The PDK used here is ASAP7 with modified .lib files: the timing, capacitance and power values were changed, while the .lef, .gds and wire RC files are unchanged. All results below are for the modified .lib, and differ from what the original PDK gives.

## config.mk

```make
export PLATFORM = asap7
export DESIGN_NAME = mmio_uart_tx
export DESIGN_NICKNAME = d
export VERILOG_FILES = /design/src/rtl/scp_uart_pkg.sv /design/src/rtl/sync_fifo.sv /design/src/rtl/mmio_uart_tx.sv
export SDC_FILE = /design/constraint.sdc
export NUM_CORES = 1
export LEC_CHECK = 0
export BC_NLDM_LIB_FILES = /design/modified/asap7sc7p5t_AO_RVT_FF_nldm_211120.lib /design/modified/asap7sc7p5t_INVBUF_RVT_FF_nldm_220122.lib /design/modified/asap7sc7p5t_OA_RVT_FF_nldm_211120.lib /design/modified/asap7sc7p5t_SIMPLE_RVT_FF_nldm_211120.lib /design/modified/asap7sc7p5t_SEQ_RVT_FF_nldm_220123.lib
export BUFFER_PORTS_ARGS = -buffer_cell BUFx3_ASAP7_75t_R
export CORE_MARGIN = 1.2
export CORE_UTILIZATION = 45
export CORNER = BC
export DETAILED_ROUTE_END_ITERATION = 10
export GPL_ROUTABILITY_DRIVEN = 1
export PLACE_DENSITY = 0.65
export SLEW_MARGIN = 40
export SYNTH_ARGS = -nofsm -noshare
export SYNTH_HDL_FRONTEND = slang
export SYNTH_SLANG_ARGS = --single-unit
```

## constraint.sdc

```tcl
# times in ps, capacitances in fF
create_clock -name clk -period 410 [get_ports clk]
set_input_delay 82 -clock clk [delete_from_list [all_inputs] [get_ports clk]]
set_output_delay 82 -clock clk [all_outputs]
set_load 1 [all_outputs]
```

## src/rtl/scp_uart_pkg.sv

```systemverilog
// ---------------------------------------------------------------------------
// scp_uart_pkg
// Shared definitions for the memory-mapped UART transmitter:
//   - word offsets of the registers inside the 16-byte window (addr[3:2])
//   - bit positions of the STATUS register fields
//   - transmitter FSM state encoding
//   - width of the baud divider
// No ports; imported by mmio_uart_tx.
// ---------------------------------------------------------------------------
package scp_uart_pkg;

   // Width of the clocks-per-bit divider and of the bit timer.
   localparam int DIV_W = 16;

   // Register word offsets (addr[3:2]); offset 3 is reserved.
   localparam logic [1:0] REG_TXDATA  = 2'd0;
   localparam logic [1:0] REG_STATUS  = 2'd1;
   localparam logic [1:0] REG_BAUDDIV = 2'd2;

   // STATUS bit positions.
   localparam int STAT_FULL      = 0;
   localparam int STAT_EMPTY     = 1;
   localparam int STAT_BUSY      = 2;
   localparam int STAT_OVF       = 3;
   localparam int STAT_PARITY    = 4;
   localparam int STAT_COUNT_LSB = 8;
   localparam int STAT_COUNT_W   = 4;

   // Transmitter states; PARITY is only reachable in the parity build.
   typedef enum logic [2:0] {
      IDLE   = 3'd0,
      START  = 3'd1,
      DATA   = 3'd2,
      PARITY = 3'd3,
      STOP   = 3'd4
   } uart_tx_state_t;

endpackage

```

## src/rtl/sync_fifo.sv

```systemverilog
// ---------------------------------------------------------------------------
// sync_fifo
// Single-clock FIFO with occupancy counter. A push while full and a pop
// while empty are ignored; pointers wrap modulo DEPTH (power of two).
// Ports:
//   clk    in   system clock
//   rst    in   asynchronous active-high reset (empties the FIFO)
//   push   in   write din at the tail
//   din    in   WIDTH-bit write data
//   pop    in   discard the head entry
//   dout   out  head entry (valid when not empty)
//   full   out  DEPTH entries stored
//   empty  out  no entries stored
//   count  out  number of stored entries, $clog2(DEPTH)+1 bits
// ---------------------------------------------------------------------------
module sync_fifo #(
   parameter int WIDTH = 8,
   parameter int DEPTH = 8
) (
   input  logic                     clk,
   input  logic                     rst,
   input  logic                     push,
   input  logic [WIDTH-1:0]         din,
   input  logic                     pop,
   output logic [WIDTH-1:0]         dout,
   output logic                     full,
   output logic                     empty,
   output logic [$clog2(DEPTH):0]   count
);

   localparam int AW = $clog2(DEPTH);
   localparam logic [AW:0] FULL_COUNT = DEPTH[AW:0];

   logic [WIDTH-1:0] r_mem [DEPTH];
   logic [AW-1:0]    r_wrPtr;
   logic [AW-1:0]    r_rdPtr;
   logic [AW:0]      r_count;
   logic             w_doPush;
   logic             w_doPop;

   assign full     = (r_count == FULL_COUNT);
   assign empty    = (r_count == '0);
   assign count    = r_count;
   assign dout     = r_mem[r_rdPtr];
   assign w_doPush = push & ~full;
   assign w_doPop  = pop & ~empty;

   // Pointer and occupancy bookkeeping; a simultaneous push and pop
   // leaves the count unchanged.
   always_ff @(posedge clk or posedge rst) begin
      if (rst) begin
         r_wrPtr <= '0;
         r_rdPtr <= '0;
         r_count <= '0;
      end else begin
         if (w_doPush) r_wrPtr <= r_wrPtr + 1'b1;
         if (w_doPop)  r_rdPtr <= r_rdPtr + 1'b1;
         case ({w_doPush, w_doPop})
            2'b10:   r_count <= r_count + 1'b1;
            2'b01:   r_count <= r_count - 1'b1;
            default: r_count <= r_count;
         endcase
      end
   end

   // Storage needs no reset: an empty FIFO never exposes stale entries.
   always_ff @(posedge clk) begin
      if (w_doPush) r_mem[r_wrPtr] <= din;
   end

endmodule

```

## src/rtl/mmio_uart_tx.sv

```systemverilog
// ---------------------------------------------------------------------------
// mmio_uart_tx
// Memory-mapped UART transmitter on the core's data-memory bus. Stores to
// TXDATA queue bytes in a FIFO; the FSM sends them as 8N1 frames on tx.
// Register window (addr[3:2]): 0 TXDATA (wo), 1 STATUS, 2 BAUDDIV (rw),
// 3 reserved. Loads answer combinationally in the same cycle.
// Optional build macro: UART_TX_PARITY_EN adds an even-parity bit between
// the data bits and the stop bit and reports it in STATUS bit4.
// Ports:
//   clk      in   system clock
//   rst      in   asynchronous active-high reset
//   cs       in   access strobe for this window
//   wr       in   1 = store, 0 = load
//   mask     in   byte-lane enables
//   addr     in   byte address (only [3:2] decoded here)
//   data_wr  in   store data
//   data_rd  out  load data, 0 unless a load hits this window
//   tx       out  serial output, idle high
//   busy     out  frame in progress or FIFO not empty
// ---------------------------------------------------------------------------
module mmio_uart_tx
   import scp_uart_pkg::*;
#(
   parameter int               FIFO_DEPTH  = 8,
   parameter logic [DIV_W-1:0] DEFAULT_DIV = 16'd868,
   parameter logic [31:0]      BASE_ADDR   = 32'h0000_1000
) (
   input  logic        clk,
   input  logic        rst,
   input  logic        cs,
   input  logic        wr,
   input  logic [3:0]  mask,
   input  logic [31:0] addr,
   input  logic [31:0] data_wr,
   output logic [31:0] data_rd,
   output logic        tx,
   output logic        busy
);

   localparam int CNT_W = $clog2(FIFO_DEPTH) + 1;

   uart_tx_state_t   r_state;
   logic [7:0]       r_shift;
   logic [DIV_W-1:0] r_div;
   logic [DIV_W-1:0] r_timer;
   logic [2:0]       r_bitIdx;
   logic [DIV_W-1:0] r_baudDiv;
   logic             r_overflow;

   logic             w_wrEn;
   logic             w_rdEn;
   logic [1:0]       w_reg;
   logic             w_pushReq;
   logic             w_pop;
   logic             w_ovfClr;
   logic             w_divWr;
   logic [DIV_W-1:0] w_divMerged;
   logic [DIV_W-1:0] w_divNext;
   logic             w_timerDone;
   logic [7:0]       w_fifoDout;
   logic             w_fifoFull;
   logic             w_fifoEmpty;
   logic [CNT_W-1:0] w_fifoCount;
   logic [31:0]      w_status;
   logic [31:0]      w_rdData;
   logic             w_tx;
   logic             w_unused;

   assign w_wrEn      = cs & wr;
   assign w_rdEn      = cs & ~wr;
   assign w_reg       = addr[3:2];
   assign w_pushReq   = w_wrEn & (w_reg == REG_TXDATA) & mask[0];
   assign w_ovfClr    = w_wrEn & (w_reg == REG_STATUS) & mask[0] & data_wr[STAT_OVF];
   assign w_divWr     = w_wrEn & (w_reg == REG_BAUDDIV);
   assign w_pop       = (r_state == IDLE) & ~w_fifoEmpty;
   assign w_timerDone = (r_timer == '0);

   // The window base is decoded by the system address map, not here.
   assign w_unused = ^{addr[31:4], addr[1:0], mask[3:2], data_wr[31:16], BASE_ADDR};

   sync_fifo #(
      .WIDTH (8),
      .DEPTH (FIFO_DEPTH)
   ) u_fifo (
      .clk   (clk),
      .rst   (rst),
      .push  (w_pushReq),
      .din   (data_wr[7:0]),
      .pop   (w_pop),
      .dout  (w_fifoDout),
      .full  (w_fifoFull),
      .empty (w_fifoEmpty),
      .count (w_fifoCount)
   );

   // Byte-lane merge for BAUDDIV; a zero divisor would stall the bit
   // timer, so it is forced to one.
   always_comb begin
      w_divMerged = r_baudDiv;
      if (mask[0]) w_divMerged[7:0]  = data_wr[7:0];
      if (mask[1]) w_divMerged[15:8] = data_wr[15:8];
      w_divNext = (w_divMerged == '0) ? DIV_W'(1) : w_divMerged;
   end

   // Software-visible registers. The overflow flag uses the FIFO's
   // pre-edge fullness, so a same-cycle pop does not save the byte.
   always_ff @(posedge clk or posedge rst) begin
      if (rst) begin
         r_baudDiv  <= DEFAULT_DIV;
         r_overflow <= 1'b0;
      end else begin
         if (w_divWr) r_baudDiv <= w_divNext;
         if (w_pushReq && w_fifoFull) r_overflow <= 1'b1;
         else if (w_ovfClr)           r_overflow <= 1'b0;
      end
   end

   // Transmit FSM. The divider is copied into r_div at frame start so a
   // BAUDDIV write mid-frame only affects the next frame.
   always_ff @(posedge clk or posedge rst) begin
      if (rst) begin
         r_state  <= IDLE;
         r_shift  <= '0;
         r_div    <= DEFAULT_DIV;
         r_timer  <= '0;
         r_bitIdx <= '0;
      end else begin
         case (r_state)
            IDLE: begin
               if (!w_fifoEmpty) begin
                  r_shift <= w_fifoDout;
                  r_div   <= r_baudDiv;
                  r_timer <= r_baudDiv - 1'b1;
                  r_state <= START;
               end
            end
            START: begin
               if (w_timerDone) begin
                  r_timer  <= r_div - 1'b1;
                  r_bitIdx <= '0;
                  r_state  <= DATA;
               end else begin
                  r_timer <= r_timer - 1'b1;
               end
            end
            DATA: begin
               if (w_timerDone) begin
                  r_timer <= r_div - 1'b1;
                  if (r_bitIdx == 3'd7) begin
`ifdef UART_TX_PARITY_EN
                     r_state <= PARITY;
`else
                     r_state <= STOP;
`endif
                  end else begin
                     r_bitIdx <= r_bitIdx + 1'b1;
                  end
               end else begin
                  r_timer <= r_timer - 1'b1;
               end
            end
`ifdef UART_TX_PARITY_EN
            PARITY: begin
               if (w_timerDone) begin
                  r_timer <= r_div - 1'b1;
                  r_state <= STOP;
               end else begin
                  r_timer <= r_timer - 1'b1;
               end
            end
`endif
            STOP: begin
               if (w_timerDone) r_state <= IDLE;
               else             r_timer <= r_timer - 1'b1;
            end
            default: r_state <= IDLE;
         endcase
      end
   end

   // Line level decoded straight from registered state so that an
   // asynchronous reset returns tx high without waiting for a clock.
   always_comb begin
      w_tx = 1'b1;
      case (r_state)
         START:  w_tx = 1'b0;
         DATA:   w_tx = r_shift[r_bitIdx];
`ifdef UART_TX_PARITY_EN
         PARITY: w_tx = ^r_shift;
`endif
         default: w_tx = 1'b1;
      endcase
   end

   assign tx   = w_tx;
   assign busy = (r_state != IDLE) | ~w_fifoEmpty;

   // STATUS word assembly.
   always_comb begin
      w_status = '0;
      w_status[STAT_FULL]  = w_fifoFull;
      w_status[STAT_EMPTY] = w_fifoEmpty;
      w_status[STAT_BUSY]  = busy;
      w_status[STAT_OVF]   = r_overflow;
`ifdef UART_TX_PARITY_EN
      w_status[STAT_PARITY] = 1'b1;
`endif
      w_status[STAT_COUNT_LSB +: STAT_COUNT_W] = STAT_COUNT_W'(w_fifoCount);
   end

   // Load data path; anything other than a load to STATUS/BAUDDIV reads 0.
   always_comb begin
      w_rdData = '0;
      if (w_rdEn) begin
         case (w_reg)
            REG_STATUS:  w_rdData = w_status;
            REG_BAUDDIV: w_rdData = {16'b0, r_baudDiv};
            default:     w_rdData = '0;
         endcase
      end
   end

   assign data_rd = w_rdData;

endmodule
```

## asap7_excerpts/config.mk

```make
# Excerpt of asap7/config.mk
# A value set with ?= is a default, which the design's own settings replace.
export DONT_USE_CELLS          = *x1p*_ASAP7* *xp*_ASAP7*
export DONT_USE_CELLS          += SDF* ICG*
export IO_PLACER_H             ?= M4
export IO_PLACER_V             ?= M5
export MIN_ROUTING_LAYER       ?= M2
export MIN_CLK_ROUTING_LAYER   ?= M4
export MAX_ROUTING_LAYER       ?= M7
```

## asap7_excerpts/tech.lef

```lef
# Excerpt of asap7/lef/asap7_tech_1x_201209.lef
LAYER M2
  TYPE ROUTING ;
  DIRECTION HORIZONTAL ;
  WIDTH 0.018 ;
  PITCH 0.045 0.036 ;
END M2
LAYER M3
  TYPE ROUTING ;
  DIRECTION VERTICAL ;
  PITCH 0.036 ;
  WIDTH 0.018 ;
END M3
LAYER M4
  TYPE ROUTING ;
  DIRECTION HORIZONTAL ;
  PITCH 0.048 ;
  WIDTH 0.024 ;
END M4
LAYER M5
  TYPE ROUTING ;
  DIRECTION VERTICAL ;
  PITCH 0.048 ;
  WIDTH 0.024 ;
END M5
LAYER M6
  TYPE ROUTING ;
  DIRECTION HORIZONTAL ;
  PITCH 0.064 ;
  WIDTH 0.032 ;
END M6
LAYER M7
  TYPE ROUTING ;
  DIRECTION VERTICAL ;
  PITCH 0.064 ;
  WIDTH 0.032 ;
  TYPE ROUTING ;
  DIRECTION VERTICAL ;
END M7
# Excerpt of asap7/lef/asap7sc7p5t_28_R_1x_220121a.lef
SITE asap7sc7p5t
  CLASS CORE ;
  SIZE 0.054 BY 0.270 ;
END asap7sc7p5t
```

## asap7_excerpts/setRC.tcl

```tcl
# Excerpt of asap7/setRC.tcl
# kohm/um and fF/um, for estimates until the routed wires are extracted.
set_layer_rc -layer M2 -resistance 4.62311E-02 -capacitance 1.84542E-01
set_layer_rc -layer M3 -resistance 3.63251E-02 -capacitance 1.53955E-01
set_layer_rc -layer M4 -resistance 2.03083E-02 -capacitance 1.89434E-01
set_layer_rc -layer M5 -resistance 1.93005E-02 -capacitance 1.71593E-01
set_layer_rc -layer M6 -resistance 1.18619E-02 -capacitance 1.76146E-01
set_layer_rc -layer M7 -resistance 1.25311E-02 -capacitance 1.47030E-01
set_wire_rc -signal -resistance 3.23151E-02 -capacitance 1.73323E-01
set_wire_rc -clock -resistance 5.13971E-02 -capacitance 1.44549E-01
```

## asap7_excerpts/modified/cells.lib

```liberty
/* modified .lib (not the original values) */
/* Excerpt of the modified library that the flow read. It holds, for a selection of cell families,
   the type with the most instances after synthesis of the first run. It also covers part of the
   worst setup path after synthesis of the first run. Delay tables are given for some arcs of that
   path, cut to the rows and columns near its slews and loads. Of an arc's conditions, only those
   that set its delay on the path are kept. Further tables are examples, with their first few index
   points only. Units and nominal conditions, the same in each file, are given once. Other cells,
   attributes and tables are omitted. */
/* /design/modified/asap7sc7p5t_AO_RVT_FF_nldm_211120.lib (modified) */
library (asap7sc7p5t_AO_RVT_FF_nldm_211120) {
  delay_model : table_lookup;
  capacitive_load_unit (1,ff);
  leakage_power_unit : "1pW";
  time_unit : "1ps";
  voltage_unit : "1V";
  input_threshold_pct_fall : 50;
  input_threshold_pct_rise : 50;
  nom_voltage : 0.77;
  output_threshold_pct_fall : 50;
  output_threshold_pct_rise : 50;
  slew_lower_threshold_pct_fall : 10;
  slew_lower_threshold_pct_rise : 10;
  slew_upper_threshold_pct_fall : 90;
  slew_upper_threshold_pct_rise : 90;
  lu_table_template (delay_template_7x7_x1) {
    variable_1 : input_net_transition;
    variable_2 : total_output_net_capacitance;
  }
  cell (AO21x1_ASAP7_75t_R) {
    area : 0.08748;
    leakage_power () {
      value : 39.3672;
    }
    pin (Y) {
      direction : output;
      function : "(A1 * A2) + (B)";
      timing () {
        related_pin : "A1";
        timing_sense : positive_unate;
        timing_type : combinational;
        cell_rise (delay_template_7x7_x1) {
          index_1 ("5, 10, 20");
          index_2 ("0.72, 1.44, 2.88");
          values ( \
            "22.1499, 26.2361, 33.5551", \
            "23.7271, 27.8199, 35.1292", \
            "26.3383, 30.506, 37.8931" \
          );
        }
      }
    }
    pin (A1) {
      direction : input;
      capacitance : 0.80601;
      rise_capacitance : 0.80601;
      fall_capacitance : 0.795076;
    }
    pin (A2) {
      direction : input;
      capacitance : 0.824425;
      rise_capacitance : 0.824425;
      fall_capacitance : 0.824201;
    }
    pin (B) {
      direction : input;
      capacitance : 0.824802;
      rise_capacitance : 0.814863;
      fall_capacitance : 0.824802;
    }
  }
}
/* /design/modified/asap7sc7p5t_INVBUF_RVT_FF_nldm_220122.lib (modified) */
library (asap7sc7p5t_INVBUF_RVT_FF_nldm_211120) {
  lu_table_template (delay_template_7x7_x1) {
    variable_1 : input_net_transition;
    variable_2 : total_output_net_capacitance;
  }
  cell (BUFx2_ASAP7_75t_R) {
    area : 0.0729;
    leakage_power () {
      value : 62.6246;
    }
    pin (Y) {
      direction : output;
      function : "A";
    }
    pin (A) {
      direction : input;
      capacitance : 0.675139;
      rise_capacitance : 0.675139;
      fall_capacitance : 0.674746;
    }
  }
  cell (BUFx3_ASAP7_75t_R) {
    area : 0.08748;
    pin (Y) {
      direction : output;
      function : "A";
      timing () {
        related_pin : "A";
        timing_sense : positive_unate;
        timing_type : combinational;
        cell_fall (delay_template_7x7_x1) {
          index_1 ("10, 20, 40");
          index_2 ("5.76, 11.52");
          values ( \
            "34.9531, 44.2163", \
            "40.9083, 50.1962", \
            "50.2352, 59.7059" \
          );
        }
      }
    }
    pin (A) {
      direction : input;
      capacitance : 0.81141;
      rise_capacitance : 0.811238;
      fall_capacitance : 0.81141;
    }
  }
  cell (INVx1_ASAP7_75t_R) {
    area : 0.04374;
    leakage_power () {
      value : 15.6558;
    }
    pin (Y) {
      direction : output;
      function : "!A";
      timing () {
        related_pin : "A";
        timing_sense : negative_unate;
        timing_type : combinational;
        cell_rise (delay_template_7x7_x1) {
          index_1 ("5, 10");
          index_2 ("0.72, 1.44, 2.88");
          values ( \
            "5.19954, 7.1766, 11.048", \
            "6.6792, 8.86013, 12.7141" \
          );
        }
      }
    }
    pin (A) {
      direction : input;
      capacitance : 0.738413;
      rise_capacitance : 0.738372;
      fall_capacitance : 0.738413;
    }
  }
}
/* /design/modified/asap7sc7p5t_OA_RVT_FF_nldm_211120.lib (modified) */
library (asap7sc7p5t_OA_RVT_FF_nldm_211120) {
  lu_table_template (delay_template_7x7_x1) {
    variable_1 : input_net_transition;
    variable_2 : total_output_net_capacitance;
  }
  power_lut_template (power_template_7x7_x1) {
    variable_1 : input_transition_time;
    variable_2 : total_output_net_capacitance;
  }
  cell (OA211x2_ASAP7_75t_R) {
    area : 0.11664;
    pin (Y) {
      direction : output;
      function : "(A1 * B * C) + (A2 * B * C)";
      timing () {
        related_pin : "B";
        timing_sense : positive_unate;
        timing_type : combinational;
        when : "(A1 * !A2 * C)";
        cell_rise (delay_template_7x7_x1) {
          index_1 ("10, 20, 40, 80");
          index_2 ("1.44, 2.88");
          values ( \
            "27.3061, 31.0408", \
            "30.0817, 33.817", \
            "34.4246, 38.1918", \
            "40.525, 44.4179" \
          );
        }
      }
    }
    pin (A1) {
      direction : input;
      capacitance : 0.725162;
      rise_capacitance : 0.719096;
      fall_capacitance : 0.725162;
    }
    pin (A2) {
      direction : input;
      capacitance : 0.764361;
      rise_capacitance : 0.76389;
      fall_capacitance : 0.764361;
    }
    pin (B) {
      direction : input;
      capacitance : 0.585603;
      rise_capacitance : 0.585603;
      fall_capacitance : 0.57659;
    }
    pin (C) {
      direction : input;
      capacitance : 0.59933;
      rise_capacitance : 0.59933;
      fall_capacitance : 0.58845;
    }
  }
  cell (OA21x2_ASAP7_75t_R) {
    area : 0.10206;
    leakage_power () {
      value : 56.8286;
    }
    pin (Y) {
      direction : output;
      function : "(A1 * B) + (A2 * B)";
      timing () {
        related_pin : "B";
        timing_sense : positive_unate;
        timing_type : combinational;
        when : "(A1 * !A2)";
        cell_rise (delay_template_7x7_x1) {
          index_1 ("10, 20, 40, 80");
          index_2 ("1.44, 2.88, 5.76");
          values ( \
            "22.2803, 25.5944, 31.2871", \
            "24.6111, 27.9205, 33.6177", \
            "28.2269, 31.6226, 37.4048", \
            "33.4309, 36.895, 42.7614" \
          );
        }
      }
      internal_power () {
        related_pin : "B";
        when : "(!A1 * A2)";
        rise_power (power_template_7x7_x1) {
          index_1 ("5, 10");
          index_2 ("1.44, 2.88");
          values ( \
            "0.311751, 0.326178", \
            "0.30328, 0.316749" \
          );
        }
      }
    }
    pin (A1) {
      direction : input;
      capacitance : 0.828598;
      rise_capacitance : 0.817561;
      fall_capacitance : 0.828598;
    }
    pin (A2) {
      direction : input;
      capacitance : 0.868977;
      rise_capacitance : 0.868977;
      fall_capacitance : 0.868884;
    }
    pin (B) {
      direction : input;
      capacitance : 0.85267;
      rise_capacitance : 0.85267;
      fall_capacitance : 0.843198;
    }
  }
}
/* /design/modified/asap7sc7p5t_SIMPLE_RVT_FF_nldm_211120.lib (modified) */
library (asap7sc7p5t_SIMPLE_RVT_FF_nldm_250407) {
  lu_table_template (delay_template_7x7) {
    variable_1 : input_net_transition;
    variable_2 : total_output_net_capacitance;
  }
  power_lut_template (power_template_7x7) {
    variable_1 : input_transition_time;
    variable_2 : total_output_net_capacitance;
  }
  cell (AND3x1_ASAP7_75t_R) {
    area : 0.08748;
    cell_leakage_power : 40.6238;
    leakage_power () {
      value : 40.6238;
    }
    pin (Y) {
      direction : output;
      function : "(A * B * C)";
      timing () {
        related_pin : "C";
        timing_sense : positive_unate;
        timing_type : combinational;
        cell_rise (delay_template_7x7) {
          index_1 ("20, 40");
          index_2 ("0.72, 1.44, 2.88");
          values ( \
            "27.3637, 31.1207, 37.5526", \
            "29.8508, 33.7127, 40.2539" \
          );
        }
      }
    }
    pin (A) {
      direction : input;
      capacitance : 0.757854;
      rise_capacitance : 0.75681;
      fall_capacitance : 0.757854;
    }
    pin (B) {
      direction : input;
      capacitance : 0.710439;
      rise_capacitance : 0.710439;
      fall_capacitance : 0.69748;
    }
    pin (C) {
      direction : input;
      capacitance : 0.748684;
      rise_capacitance : 0.748684;
      fall_capacitance : 0.734834;
    }
  }
  cell (FAx1_ASAP7_75t_R) {
    area : 0.20412;
    cell_leakage_power : 90.1666;
    leakage_power () {
      value : 90.1666;
    }
    pin (CON) {
      direction : output;
      function : "(!A * !B) + (!A * !CI) + (!B * !CI)";
      timing () {
        related_pin : "A";
        timing_sense : negative_unate;
        timing_type : combinational;
        cell_rise (delay_template_7x7) {
          index_1 ("5, 10");
          index_2 ("0.72, 1.44, 2.88");
          values ( \
            "17.979, 22.8173, 32.3875", \
            "19.7125, 24.567, 34.1656" \
          );
        }
      }
    }
    pin (SN) {
      direction : output;
      function : "(A * B * !CI) + (A * !B * CI) + (!A * B * CI) + (!A * !B * !CI)";
    }
    pin (A) {
      direction : input;
      capacitance : 2.30891;
      rise_capacitance : 2.30891;
      fall_capacitance : 2.30678;
    }
    pin (B) {
      direction : input;
      capacitance : 2.53344;
      rise_capacitance : 2.52974;
      fall_capacitance : 2.53344;
    }
    pin (CI) {
      direction : input;
      capacitance : 1.86596;
      rise_capacitance : 1.86342;
      fall_capacitance : 1.86596;
    }
  }
  cell (NAND2x1_ASAP7_75t_R) {
    area : 0.08748;
    cell_leakage_power : 49.6555;
    leakage_power () {
      value : 49.6555;
    }
    pin (Y) {
      direction : output;
      function : "(!A) + (!B)";
      timing () {
        related_pin : "B";
        timing_sense : negative_unate;
        timing_type : combinational;
        cell_rise (delay_template_7x7) {
          index_1 ("10, 20, 40");
          index_2 ("0.72, 1.44");
          values ( \
            "12.018, 15.2712", \
            "15.4711, 19.7736", \
            "20.5277, 26.1646" \
          );
        }
      }
      internal_power () {
        related_pin : "B";
        rise_power (power_template_7x7) {
          index_1 ("5, 10, 20");
          index_2 ("0.72, 1.44, 2.88");
          values ( \
            "0.398848, 0.436069, 0.470127", \
            "0.363773, 0.396066, 0.433629", \
            "0.351373, 0.370692, 0.39661" \
          );
        }
      }
    }
    pin (A) {
      direction : input;
      capacitance : 1.26241;
      rise_capacitance : 1.26241;
      fall_capacitance : 1.22301;
    }
    pin (B) {
      direction : input;
      capacitance : 1.26424;
      rise_capacitance : 1.26236;
      fall_capacitance : 1.26424;
    }
  }
  cell (NOR2x1_ASAP7_75t_R) {
    area : 0.08748;
    cell_leakage_power : 23.3952;
    leakage_power () {
      value : 23.3952;
    }
    pin (Y) {
      direction : output;
      function : "(!A * !B)";
      timing () {
        related_pin : "A";
        timing_sense : negative_unate;
        timing_type : combinational;
        cell_rise (delay_template_7x7) {
          index_1 ("5, 10, 20");
          index_2 ("0.72, 1.44");
          values ( \
            "10.5712, 13.5144", \
            "12.47, 15.5072", \
            "14.9163, 18.5374" \
          );
        }
      }
    }
    pin (A) {
      direction : input;
      capacitance : 1.67774;
      rise_capacitance : 1.62124;
      fall_capacitance : 1.67774;
    }
    pin (B) {
      direction : input;
      capacitance : 1.70045;
      rise_capacitance : 1.70045;
      fall_capacitance : 1.69743;
    }
  }
  cell (OR3x1_ASAP7_75t_R) {
    area : 0.08748;
    cell_leakage_power : 55.3331;
    leakage_power () {
      value : 55.3331;
    }
    pin (Y) {
      direction : output;
      function : "(A) + (B) + (C)";
      timing () {
        related_pin : "C";
        timing_sense : positive_unate;
        timing_type : combinational;
        cell_fall (delay_template_7x7) {
          index_1 ("20, 40");
          index_2 ("0.72, 1.44");
          values ( \
            "23.6753, 26.3829", \
            "26.3795, 29.1764" \
          );
        }
      }
    }
    pin (A) {
      direction : input;
      capacitance : 0.843267;
      rise_capacitance : 0.843267;
      fall_capacitance : 0.841682;
    }
    pin (B) {
      direction : input;
      capacitance : 0.791011;
      rise_capacitance : 0.775883;
      fall_capacitance : 0.791011;
    }
    pin (C) {
      direction : input;
      capacitance : 0.833686;
      rise_capacitance : 0.81678;
      fall_capacitance : 0.833686;
    }
  }
  cell (TIEHIx1_ASAP7_75t_R) {
    area : 0.04374;
    cell_leakage_power : 0.354587;
    leakage_power () {
      value : 0.354587;
    }
    pin (H) {
      direction : output;
      function : "1";
    }
  }
  cell (XNOR2x2_ASAP7_75t_R) {
    area : 0.16038;
    cell_leakage_power : 74.0952;
    leakage_power () {
      value : 74.0952;
    }
    pin (Y) {
      direction : output;
      function : "(A * B) + (!A * !B)";
      timing () {
        related_pin : "A";
        timing_sense : non_unate;
        timing_type : combinational;
        cell_rise (delay_template_7x7) {
          index_1 ("5, 10");
          index_2 ("1.44, 2.88");
          values ( \
            "36.9088, 40.9448", \
            "38.9654, 43.011" \
          );
        }
      }
    }
    pin (A) {
      direction : input;
      capacitance : 1.36362;
      rise_capacitance : 1.35555;
      fall_capacitance : 1.36362;
    }
    pin (B) {
      direction : input;
      capacitance : 1.27807;
      rise_capacitance : 1.27807;
      fall_capacitance : 1.15695;
    }
  }
}
/* /design/modified/asap7sc7p5t_SEQ_RVT_FF_nldm_220123.lib (modified) */
library (asap7sc7p5t_SEQ_RVT_FF_nldm_220123) {
  lu_table_template (delay_template_7x7) {
    variable_1 : input_net_transition;
    variable_2 : total_output_net_capacitance;
  }
  power_lut_template (passive_power_template_7x1) {
    variable_1 : input_transition_time;
  }
  cell (DFFASRHQNx1_ASAP7_75t_R) {
    area : 0.37908;
    leakage_power () {
      value : 129.656;
    }
    pin (QN) {
      direction : output;
      function : "IQN";
      timing () {
        related_pin : "CLK";
        timing_sense : non_unate;
        timing_type : rising_edge;
        cell_rise (delay_template_7x7) {
          index_1 ("5, 10, 20");
          index_2 ("0.72, 1.44, 2.88");
          values ( \
            "37.3133, 40.8806, 46.7685", \
            "38.8436, 42.421, 48.3117", \
            "41.5785, 45.1563, 51.0465" \
          );
        }
      }
    }
    pin (CLK) {
      direction : input;
      capacitance : 0.523278;
      rise_capacitance : 0.523278;
      fall_capacitance : 0.523076;
      internal_power () {
        when : "(!D * !RESETN * !SETN * !QN)";
        rise_power (passive_power_template_7x1) {
          index_1 ("5, 10");
          values ( \
            "0.344535, 0.33955" \
          );
        }
      }
    }
    pin (D) {
      direction : input;
      capacitance : 0.648366;
      rise_capacitance : 0.648366;
      fall_capacitance : 0.645331;
    }
    pin (RESETN) {
      direction : input;
      capacitance : 0.835025;
      rise_capacitance : 0.835025;
      fall_capacitance : 0.832315;
    }
    pin (SETN) {
      direction : input;
      capacitance : 1.21104;
      rise_capacitance : 1.20859;
      fall_capacitance : 1.21104;
    }
    ff (IQN,IQNN) {
      clear : "!SETN";
      clocked_on : "CLK";
      next_state : "!D";
      preset : "!RESETN";
    }
  }
}
```

The following results are with the modified .lib, not the original.
### Use of the excerpt's cells after synthesis of the first run

Instances and area:

| cell | number | total area (µm²) |
|---|---|---|
| NAND2x1 | 91 | 7.961 |
| OA21x2 | 77 | 7.859 |
| DFFASRHQNx1 | 73 | 27.673 |
| AO21x1 | 72 | 6.299 |
| BUFx2 | 65 | 4.738 |
| INVx1 | 64 | 2.799 |
| OA211x2 | 39 | 4.549 |
| AND3x1 | 39 | 3.412 |
| NOR2x1 | 39 | 3.412 |
| XNOR2x2 | 29 | 4.651 |
| OR3x1 | 20 | 1.750 |
| BUFx3 | 15 | 1.312 |
| FAx1 | 1 | 0.204 |
| TIEHIx1 | 1 | 0.044 |
| types not in the excerpt (29) | 258 | 41.801 |
| total | 883 | 118.462 |

### Slew, load and delay along the worst setup path after synthesis of the first run

No wires, ideal clock.

| launch | value |
|---|---|
| path type | input to register |
| input arrival | 82.0 ps |

Arc by arc:

| cell | arc | edges | input transition (ps) | load (fF) | cell delay (ps) | output arrival (ps) |
|---|---|---|---|---|---|---|
| BUFx6f | A->Y | rise->rise | 0.0 | 10.66 | 26.7 | 108.7 |
| AND3x1 | C->Y | rise->rise | 27.0 | 2.58 | 37.1 | 145.8 |
| OA211x2 | B->Y | rise->rise | 28.7 | 1.56 | 32.3 | 178.1 |
| BUFx6f | A->Y | rise->rise | 14.8 | 10.25 | 34.6 | 212.8 |
| NAND2x1 | B->Y | rise->fall | 26.6 | 2.50 | 21.4 | 234.1 |
| OR3x1 | C->Y | fall->fall | 28.2 | 0.81 | 25.1 | 259.3 |
| BUFx3 | A->Y | fall->fall | 10.4 | 9.66 | 41.5 | 300.7 |
| BUFx3 | A->Y | fall->fall | 36.7 | 8.86 | 53.8 | 354.5 |
| NAND2x1 | B->Y | fall->rise | 35.6 | 0.85 | 20.4 | 374.9 |
| OA21x2 | B->Y | rise->rise | 22.8 | 0.65 | 23.3 | 398.2 |

| at the end point | value |
|---|---|
| arrival time | 398.2 ps |
| required time | 394.4 ps |
| setup slack | -3.7 ps |

The following results are with the modified .lib, not the original.
==> impl_metrics.yaml, run 1 <==
outcome:
  status: "finished with violations"
  violations: "negative setup slack"
setup_path:
  crit_type: "register to output port"
  cp.arrival_ps: 390
  worstPathRequired_ps: 328
  startpoint_type: "register"
  critical_path.max_fanout: 10
  endpoint_kind: "output port"
power:
  irDropWorstVdd_mv: 5.872
  p_leak_uw: 0.05372
  cellPowerDensity_mw_per_mm2: 15730
logic_synthesis:
  syn_avg_cell_area_sq_um: 0.1342
  ys.warnings.count: 1
  syn_inst: 883
  synth.distinct_cells: 43
  ys_seq_area_frac: 0.3911
  ys_seq_elements: 137
  syn_area_sq_um: 118.5
sta:
  fin_hold_ws_ps: 3.579
  finalCriticalPeriod_ps: 472.1
  hold_viol: 0
  setup_viol: 4
  period_share: 1.151
  finalSetupTns_ps: -99.25
  fmax_mhz: 2118
  rsz0062_at_grt: "yes"
  layout_setup_ws_ps: -62.11
  slew_headroom: 0.4980
  tightest_slew_ps: 160.6
  skew_ps: 9.305
  final_max_slew_viol_count: 0
layout:
  drive_above_1_share: 0.3522
  fin_area_sq_um: 135.4
  final_cells: 1143
  area_growth_pct: 14.26
  antenna_cells: 0
  nets: 1085
clock_tree:
  cts_buffers: 17
  cts-root-buf: "BUFx4"
  clock_sinks: 137
  cts_tree: "built"
  clock_latency_ps: 139
  clockBufferDepth: 2
  path_clk_slew_ps: 28
  cts-htree-levels: 4
drt:
  vias_per_cell: 7.112
  wl_per_cell_um: 2.043
  drtAntennaViolNets: 0
  dr.pass1.iters: 4
  vias: 8129
  routed_wirelength_um: 2335
  m3WireLength_um: 1113
  remaining_drc_errors: 0
  wl_m2_um: 1004
  wl_m4_um: 169
  drt_iter0_drc: 137
grt:
  first_global_vias: 7156
  track_usage: 0.08220
  grt_pass1_wl_um: 3697
  grt_max_degree: 38
  overflow: 0
floorplanning:
  start_util: 0.4606
  core_area_sq_um: 257.2
  die-height_um: 18.62
  die_w_um: 18.62
  row_count: 59
  dieArea_sq_um: 346.9
  io_pins: 106
place:
  hpwl_um: 1615
  gp_congestion: 0.5381
  place_inst: 1065
  placed_area_sq_um: 124.1
  io_buffers: 41
hold_path:
  hold_class: "input pin to asynchronous set/reset pin"
job:
  cap_violations: 0
## path summary, 6_finish.rpt
| check | start | to | slack (ps) | cells past startpoint |
|---|---|---|---|---|
| max reg2reg | r_state[2] | r_timer[8] | 9 | 10 |
| min in group clk | mask[1] | r_baudDiv[0] | 5 | 3 |
| max in group asynchronous | rst | r_baudDiv[2] | 273 | 4 |
| max | r_bitIdx[1] | tx | -62 | 6 |
| min reg2reg | r_shift[3] | r_shift[3] | 43 | 1 |
| min | rst | r_timer[1] | 4 | 3 |
## report_power, final
part,internal (uW),switching (uW)
logic,401,211
clock network,431,282
registers,670,134
total,1500,627
## worst max-delay path: stages, from the launching register on
cell	delay (ps)
DFFASRHQNx1	73
NAND2x1	15
OA211x2	38
AO21x1	31
AO21x1	31
AO21x1	32
BUFx3	31
## cell usage in the layout, fill, tap and decap left out, drive strengths merged, types with 18 or more instances in the layout
cell / instances
DFFHQN: 64
NAND2: 92
NOR2: 39
DFFASRHQN: 73
BUF: 141
INV: 70
OA211: 39
AND3: 42
AOI21: 32
TIEHI: 73
AO21: 75
OR3: 20
XNOR2: 29
OAI21: 18
AND4: 28
OA21: 77
AND2: 28
## metrics by stage
step / worst slack (ps) / power [uW] / utilization
final: -62.11 / 2129 / 0.5263
after global routing: -79.43 / 2184 / 0.5263
after CTS: -69.01 / 2128 / 0.5225
after detailed placement: 16.59 / 1396 / 0.4826
after global placement: 22.03 / 1392 / 0.4809
after floorplan: 0.9283 / 1359 / -
## cell usage after synthesis, drive strengths merged
cell,number,area share
AND2,28,0.021
AND3,42,0.032
AND4,28,0.025
AND5,7,0.0098
AO21,75,0.056
AO22,4,0.0044
AO221,2,0.0025
AO32,7,0.0069
AOI21,32,0.032
AOI22,2,0.0025
BUF,101,0.077
DFFASRHQN,73,0.23
DFFHQN,64,0.16
FA,1,0.0017
INV,64,0.024
NAND2,92,0.068
NAND3,2,0.0027
NOR2,39,0.029
OA21,77,0.066
OA211,39,0.038
OA31,1,0.0018
OAI21,18,0.018
OAI22,15,0.018
OR2,8,0.0059
OR3,20,0.015
OR4,6,0.0052
OR5,1,0.00098
TIEHI,1,0.00037
TIELO,1,0.00037
XNOR2,29,0.039
XOR2,4,0.0054
## layout make-up
type                    count  area [sq um]
clock buffers              17         3.368
clock inverters            15         3.616
fillers                  1401         121.8
inverters                  64         2.901
multi-input cells         579         60.32
flip-flops and latches    137         46.34
well taps                 118         3.441
tie cells                  89         3.893
repair buffers            124         11.49
## logic make-up (layout without fill, tap and decap cells)
logic type                 after synthesis  count (layout)  share of synthesized area
AOI/OAI and AO/OA                      272             272                     0.2463
xor gates and xnor gates                33              33                    0.04468
adders and majority gates                1               1                   0.001723
buffers and inverters                  165             220                     0.1006
DFF                                    137             137                     0.3911
other                                    2              89                  0.0007385
and+or+nand+nor                        273             273                     0.2149
## per-layer routing
layer,vias up,GRT usage,part of all wire
M5,0,0.01653,0.020
M7,-,0,0
M2,4535,0.2094,0.43
M3,372,0.1589,0.48
M6,0,0,0
M4,55,0.01767,0.072
M1,3167,-,-
## state kept, by name (all words and copies together) (netlist names)
| signal | flops |
|---|---|
| u_fifo.r_rdPtr | 3 |
| r_timer | 16 |
| r_overflow | 1 |
| u_fifo.count | 4 |
| r_baudDiv | 16 |
| r_shift | 8 |
| u_fifo.r_wrPtr | 3 |
| r_bitIdx | 3 |
| u_fifo.r_mem | 64 |
| r_div | 16 |
| r_state | 3 |
## timing repair
item,in CTS,in global routing
setup buffers,10,6
hold endpoints to repair,88,0
hold buffers,26,0
gates resized for setup,13,2
pin swaps,3,4
setup endpoints to repair,5,6
No activity file was read; power rests on OpenSTA's default activity.
==> run 2: changes to the inputs <==
REMOVE_ABC_BUFFERS = 1   (was default)
The following results are with the modified .lib, not the original.
==> run 2 against run 1 <==
- the flow still finishes with violations (negative setup slack)
- non-clock buffer count is 5 lower
- critical path type unchanged
- highest routed layer unchanged
- sequential power shrank 0.5%
- clock skew rose by 0.26 ps
- combinational power shrank 0.8%
- design area shrank 0.62%
- setup slack worse by 2.6 ps
- clock power hardly changed
- maximum frequency is 0.56% lower
==> impl_metrics.yaml, run 2 (synthesized netlist as in run 1, its figures left out) <==
outcome:
  status: "finished with violations"
  violations: "negative setup slack"
sta:
  finalCriticalPeriod_ps: 474.7
  fmax_mhz: 2106
  hold_viol: 0
  final_max_slew_viol_count: 0
  layout_setup_ws_ps: -64.75
  rsz0062_at_grt: "yes"
  skew_ps: 9.568
  tightest_slew_ps: 168.4
  setup_viol: 3
  period_share: 1.158
  slew_headroom: 0.4739
layout:
  antenna_cells: 0
  multi_input_area_sq_um: 60.23
  fillers: 1327
  drive_above_1_share: 0.3490
  nets: 1080
  largest_reg_flops: 64
  regMostFlops: "u_fifo.r_mem"
  seq_area_sq_um: 46.34
  area_growth_pct: 13.55
  final_cell_mix: "NAND2x1, BUFx3, OA21x2"
  fin_area_sq_um: 134.5
  layout_commonest_cell: "NAND2x1"
setup_path:
  crit_type: "register to output port"
  rrSetupSlack_ps: 13
  crit_slowest_cell: "DFFASRHQNx1"
  critPathBufInv: 1
  reg2reg_to: "r_timer[1]"
  rr_worst_depth: 7
  endpoint_kind: "output port"
  startpoint_type: "register"
  worstPathRequired_ps: 328
  max_stage_delay_ps: 74
  crit_top_cell: "AO21x1"
  endpoint: "tx"
  critical_path.max_fanout: 10
  cp.arrival_ps: 393
  critPathLaunch: "r_bitIdx[1]"
  crit_path_cell_trace: "NAND2x1 > OA211x2 > AO21x1 > AO21x1 > AO21x1 > BUFx3"
  r2r-start: "r_state[1]"
  critPathTopFamily: "compound AO/OA/AOI/OAI gates"
  path_depth: 6
grt:
  first_global_vias: 7327
  track_usage: 0.08343
  grt_max_degree: 41
  overflow: 0
  grt_pass1_wl_um: 3764
clock_tree:
  cts-htree-levels: 4
  clock_latency_ps: 139
  clockBufferDepth: 2
  clock_sinks: 137
  cts_buffers: 17
  cts-root-buf: "BUFx4"
  path_clk_slew_ps: 28
  cts_tree: "built"
floorplanning:
  io_pins: 106
  die_w_um: 18.62
  dieArea_sq_um: 346.9
  row_count: 59
  die-height_um: 18.62
  start_util: 0.4606
  core_area_sq_um: 257.2
drt:
  drtAntennaViolNets: 0
  wl_per_cell_um: 2.066
  vias: 8140
  remaining_drc_errors: 0
  dr.pass1.iters: 4
  vias_per_cell: 7.153
  routed_wirelength_um: 2351
  drt_iter0_drc: 180
power:
  p_leak_uw: 0.05285
  irDropWorstVdd_mv: 5.530
  cellPowerDensity_mw_per_mm2: 15750
  power_uw: 2119
place:
  hpwl_um: 1681
  placed_area_sq_um: 124.0
  gp_congestion: 0.5541
  pre_cts_ws_ps: 21.60
  io_buffers: 41
hold_path:
  hold_class: "input pin to register"
job:
  cap_violations: 0
-- run 2: cell count changes in the layout (fill, tap and decap cells not counted), sizes merged --
cell     change
CKINVDC      -1
BUF          -5
INV          +1
-- run 2: worst min-delay path: stages --
cell and delay (ps):
BUFx2 21, BUFx3 28, OA21x2 23
-- run 2: area by class of cell --
cell class / count / area share
multi-input combinational: 579 / 0.4478
sequential: 137 / 0.3445
timing repair buffer: 119 / 0.08129
tie: 89 / 0.02894
clock inverter: 15 / 0.02558
tap: 118 / 0.02558
clock buffer: 17 / 0.02504
inverter: 64 / 0.02135
-- run 2: worst min-delay path by stage --
stage | startpoint | to | slack (ps) | depth (start not counted)
2_1_floorplan | r_shift[2] | r_shift[2] | 41 | 1
3_3_place_gp | r_shift[7] | r_shift[7] | 43 | 1
3_5_place_dp | r_shift[3] | r_shift[3] | 43 | 1
4_1_cts | data_wr[14] | r_baudDiv[14] | 2 | 3
5_1_grt | data_wr[13] | r_baudDiv[13] | 0.2 | 3
6_report | data_wr[13] | r_baudDiv[13] | 4 | 3
-- run 2: where the power goes --
group	switching [uW]	internal (uW)	total, uW	leakage [uW]
combinational	214	393	607	0.0380
clock	282	431	713	0.00304
sequential	129	670	799	0.0118
total	626	1490	2120	0.0528
-- run 2: metal layers --
layer | global-route usage | part of all wire | wire length [um]
M2 | 0.1960 | 0.40 | 952
M3 | 0.1735 | 0.51 | 1196
M4 | 0.01913 | 0.063 | 147
M5 | 0.01758 | 0.023 | 54
M6 | 0 | 0 | 0
M7 | 0 | 0 | 0
-- run 2: per-stage QoR --
| stage | cells | setup TNS [ps] | util | hold WS, ps |
|---|---|---|---|---|
| finish | 1138 | -87.38 | 0.5230 | 4.140 |
| CTS | 1130 | -118.8 | 0.5202 | 1.661 |
| floorplan | 869 | -1655 | - | 41.45 |
| detailed placement | 1065 | 0 | 0.4822 | 43.04 |
| global placement | 1061 | 0 | 0.4804 | 42.79 |
| global route | 1138 | -153.7 | 0.5230 | 0.1813 |
-- run 2: timing repair --
action | 4_1_cts | 5_1_grt
hold endpoints to repair | 79 | 2
gates cloned | 0 | 0
pin swaps | 3 | 1
hold buffers | 22 | 2
gates resized for setup | 11 | 2
setup endpoints to repair | 5 | 4
setup buffers | 11 | 3
==> run 3: changes to the inputs <==
BUFFER_PORTS_ARGS = -buffer_cell BUFx2_ASAP7_75t_R   (was -buffer_cell BUFx3_ASAP7_75t_R)
The following results are with the modified .lib, not the original.
==> run 3 against run 2 <==
- final cell count about the same
- wire length increased by 0.43%
- first-iteration DRC count increased by 21%
- non-clock buffer count decreased by 1
- largest cell class unchanged
- register-to-register slack improved by 4 ps
- the run still ends with negative setup slack unresolved
- design area decreased by 0.45%
- maximum frequency increased by 0.33%
- total power increased by 0.23%
- utilization decreased by 0.24 points
==> impl_metrics.yaml, run 3 (synthesized netlist as in run 1, its figures left out) <==
outcome:
  status: "finished with violations"
  violations: "negative setup slack"
drt:
  vias_per_cell: 7.125
  remaining_drc_errors: 0
  drtAntennaViolNets: 0
  routed_wirelength_um: 2361
  drt_iter0_drc: 218
  dr.pass1.iters: 3
  wl_per_cell_um: 2.077
  vias: 8101
sta:
  setup_viol: 3
  finalCriticalPeriod_ps: 473.2
  period_share: 1.154
  slew_headroom: 0.5190
  rsz0062_at_grt: "yes"
  layout_setup_ws_ps: -63.19
  tightest_slew_ps: 153.9
  fmax_mhz: 2113
  hold_viol: 0
  skew_ps: 12.47
  final_max_slew_viol_count: 0
floorplanning:
  row_count: 59
  core_area_sq_um: 257.2
  io_pins: 106
  start_util: 0.4606
  die_w_um: 18.62
  dieArea_sq_um: 346.9
  die-height_um: 18.62
hold_path:
  hold_class: "input pin to register"
setup_path:
  crit_type: "register to output port"
  startpoint_type: "register"
  worstPathRequired_ps: 328
  cp.arrival_ps: 391
  critical_path.max_fanout: 9
  endpoint_kind: "output port"
layout:
  largest_reg_flops: 64
  multi_input_area_sq_um: 60.23
  final_cell_mix: "NAND2x1, OA21x2, DFFASRHQNx1, TIEHIx1, AO21x1"
  fin_area_sq_um: 133.9
  antenna_cells: 0
  final_cells: 1137
  fin_util: 0.5206
  seq_area_sq_um: 46.34
  nets: 1079
  layout_commonest_cell: "NAND2x1"
  regMostFlops: "u_fifo.r_mem"
  area_growth_pct: 13.03
  fillers: 1320
  drive_above_1_share: 0.3494
clock_tree:
  cts-root-buf: "BUFx4"
  cts_tree: "built"
  clock_sinks: 137
  cts-htree-levels: 4
  clockBufferDepth: 2
  path_clk_slew_ps: 30
  cts_buffers: 17
  clock_latency_ps: 141
grt:
  overflow: 0
  first_global_vias: 7255
  grt_max_degree: 41
  grt_pass1_wl_um: 3720
  track_usage: 0.08333
place:
  place_inst: 1068
  gp_congestion: 0.5549
  placed_area_sq_um: 123.6
  io_buffers: 41
  hpwl_um: 1684
job:
  cap_violations: 0
power:
  irDropWorstVdd_mv: 5.287
  p_leak_uw: 0.05269
  cellPowerDensity_mw_per_mm2: 15860
[run 3: cell count changes in the layout (fill, tap and decap cells not counted), sizes merged]
cell and change:
BUF -1, CKINVDC -1, INV +1
[run 3: worst max-delay path, cell delays in order, from the launching register on]
cell and delay, ps:
DFFASRHQNx1 71, NAND2x1 14, OA211x2 39, AO21x1 31, AO21x1 33, AO21x1 34, BUFx3 31
[run 3: routing by layer]
metal	GRT usage	share of wire	wire (um)	vias up
M1	-	-	-	3155
M2	0.1940	0.39	925	4502
M3	0.1736	0.52	1218	386
M4	0.01823	0.068	161	58
M5	0.01991	0.024	56	0
M6	0	0	0	0
M7	0	0	0	-
[run 3: path summary, 6_finish.rpt]
path | cells past startpoint | from | slack (ps) | end
max in group asynchronous | 4 | rst | 281 | r_shift[3]
setup / recovery | 6 | r_bitIdx[1] | -63 | tx
min in group asynchronous | 3 | rst | 8 | r_div[12]
hold reg to reg | 1 | r_shift[2] | 43 | r_shift[2]
hold / removal | 2 | data_wr[2] | 3 | u_fifo.r_mem[1][2]
setup reg to reg | 7 | r_timer[4] | 17 | r_timer[2]
[run 3: cell type report]
cell class | count | share of cell area
Tap cell | 118 | 0.02570
Sequential cell | 137 | 0.3460
Multi-Input combinational cell | 579 | 0.4498
Clock inverter | 15 | 0.02428
Inverter | 64 | 0.02178
Tie cell | 89 | 0.02907
Timing Repair Buffer | 118 | 0.07818
Clock buffer | 17 | 0.02515
[run 3: timing repair]
item / 4_1_cts / 5_1_grt
endpoints found under the setup margin: 5 / 5
endpoints found under the hold margin: 44 / 3
cloned: 0 / 0
resized for setup: 17 / 4
hold buffers: 14 / 3
pin swaps: 2 / 2
setup buffers: 10 / 8
[run 3: power by group]
group | internal [uW] | switching, uW
sequential | 670 | 128
combinational | 396 | 216
clock | 432 | 281
total | 1500 | 626
[run 3: through the flow]
step / setup WS (ps) / hold WS [ps] / setup TNS [ps] / power, uW
after floorplan: -199.3 / 41.45 / -1655 / 1305
after global placement: 17.29 / 42.83 / 0 / 1389
after detailed placement: 12.74 / 43.02 / 0 / 1392
after CTS: -72.05 / 0.001096 / -118.9 / 2119
after global routing: -77.45 / 0.8641 / -127.8 / 2180
final: -63.19 / 3.424 / -91.08 / 2124
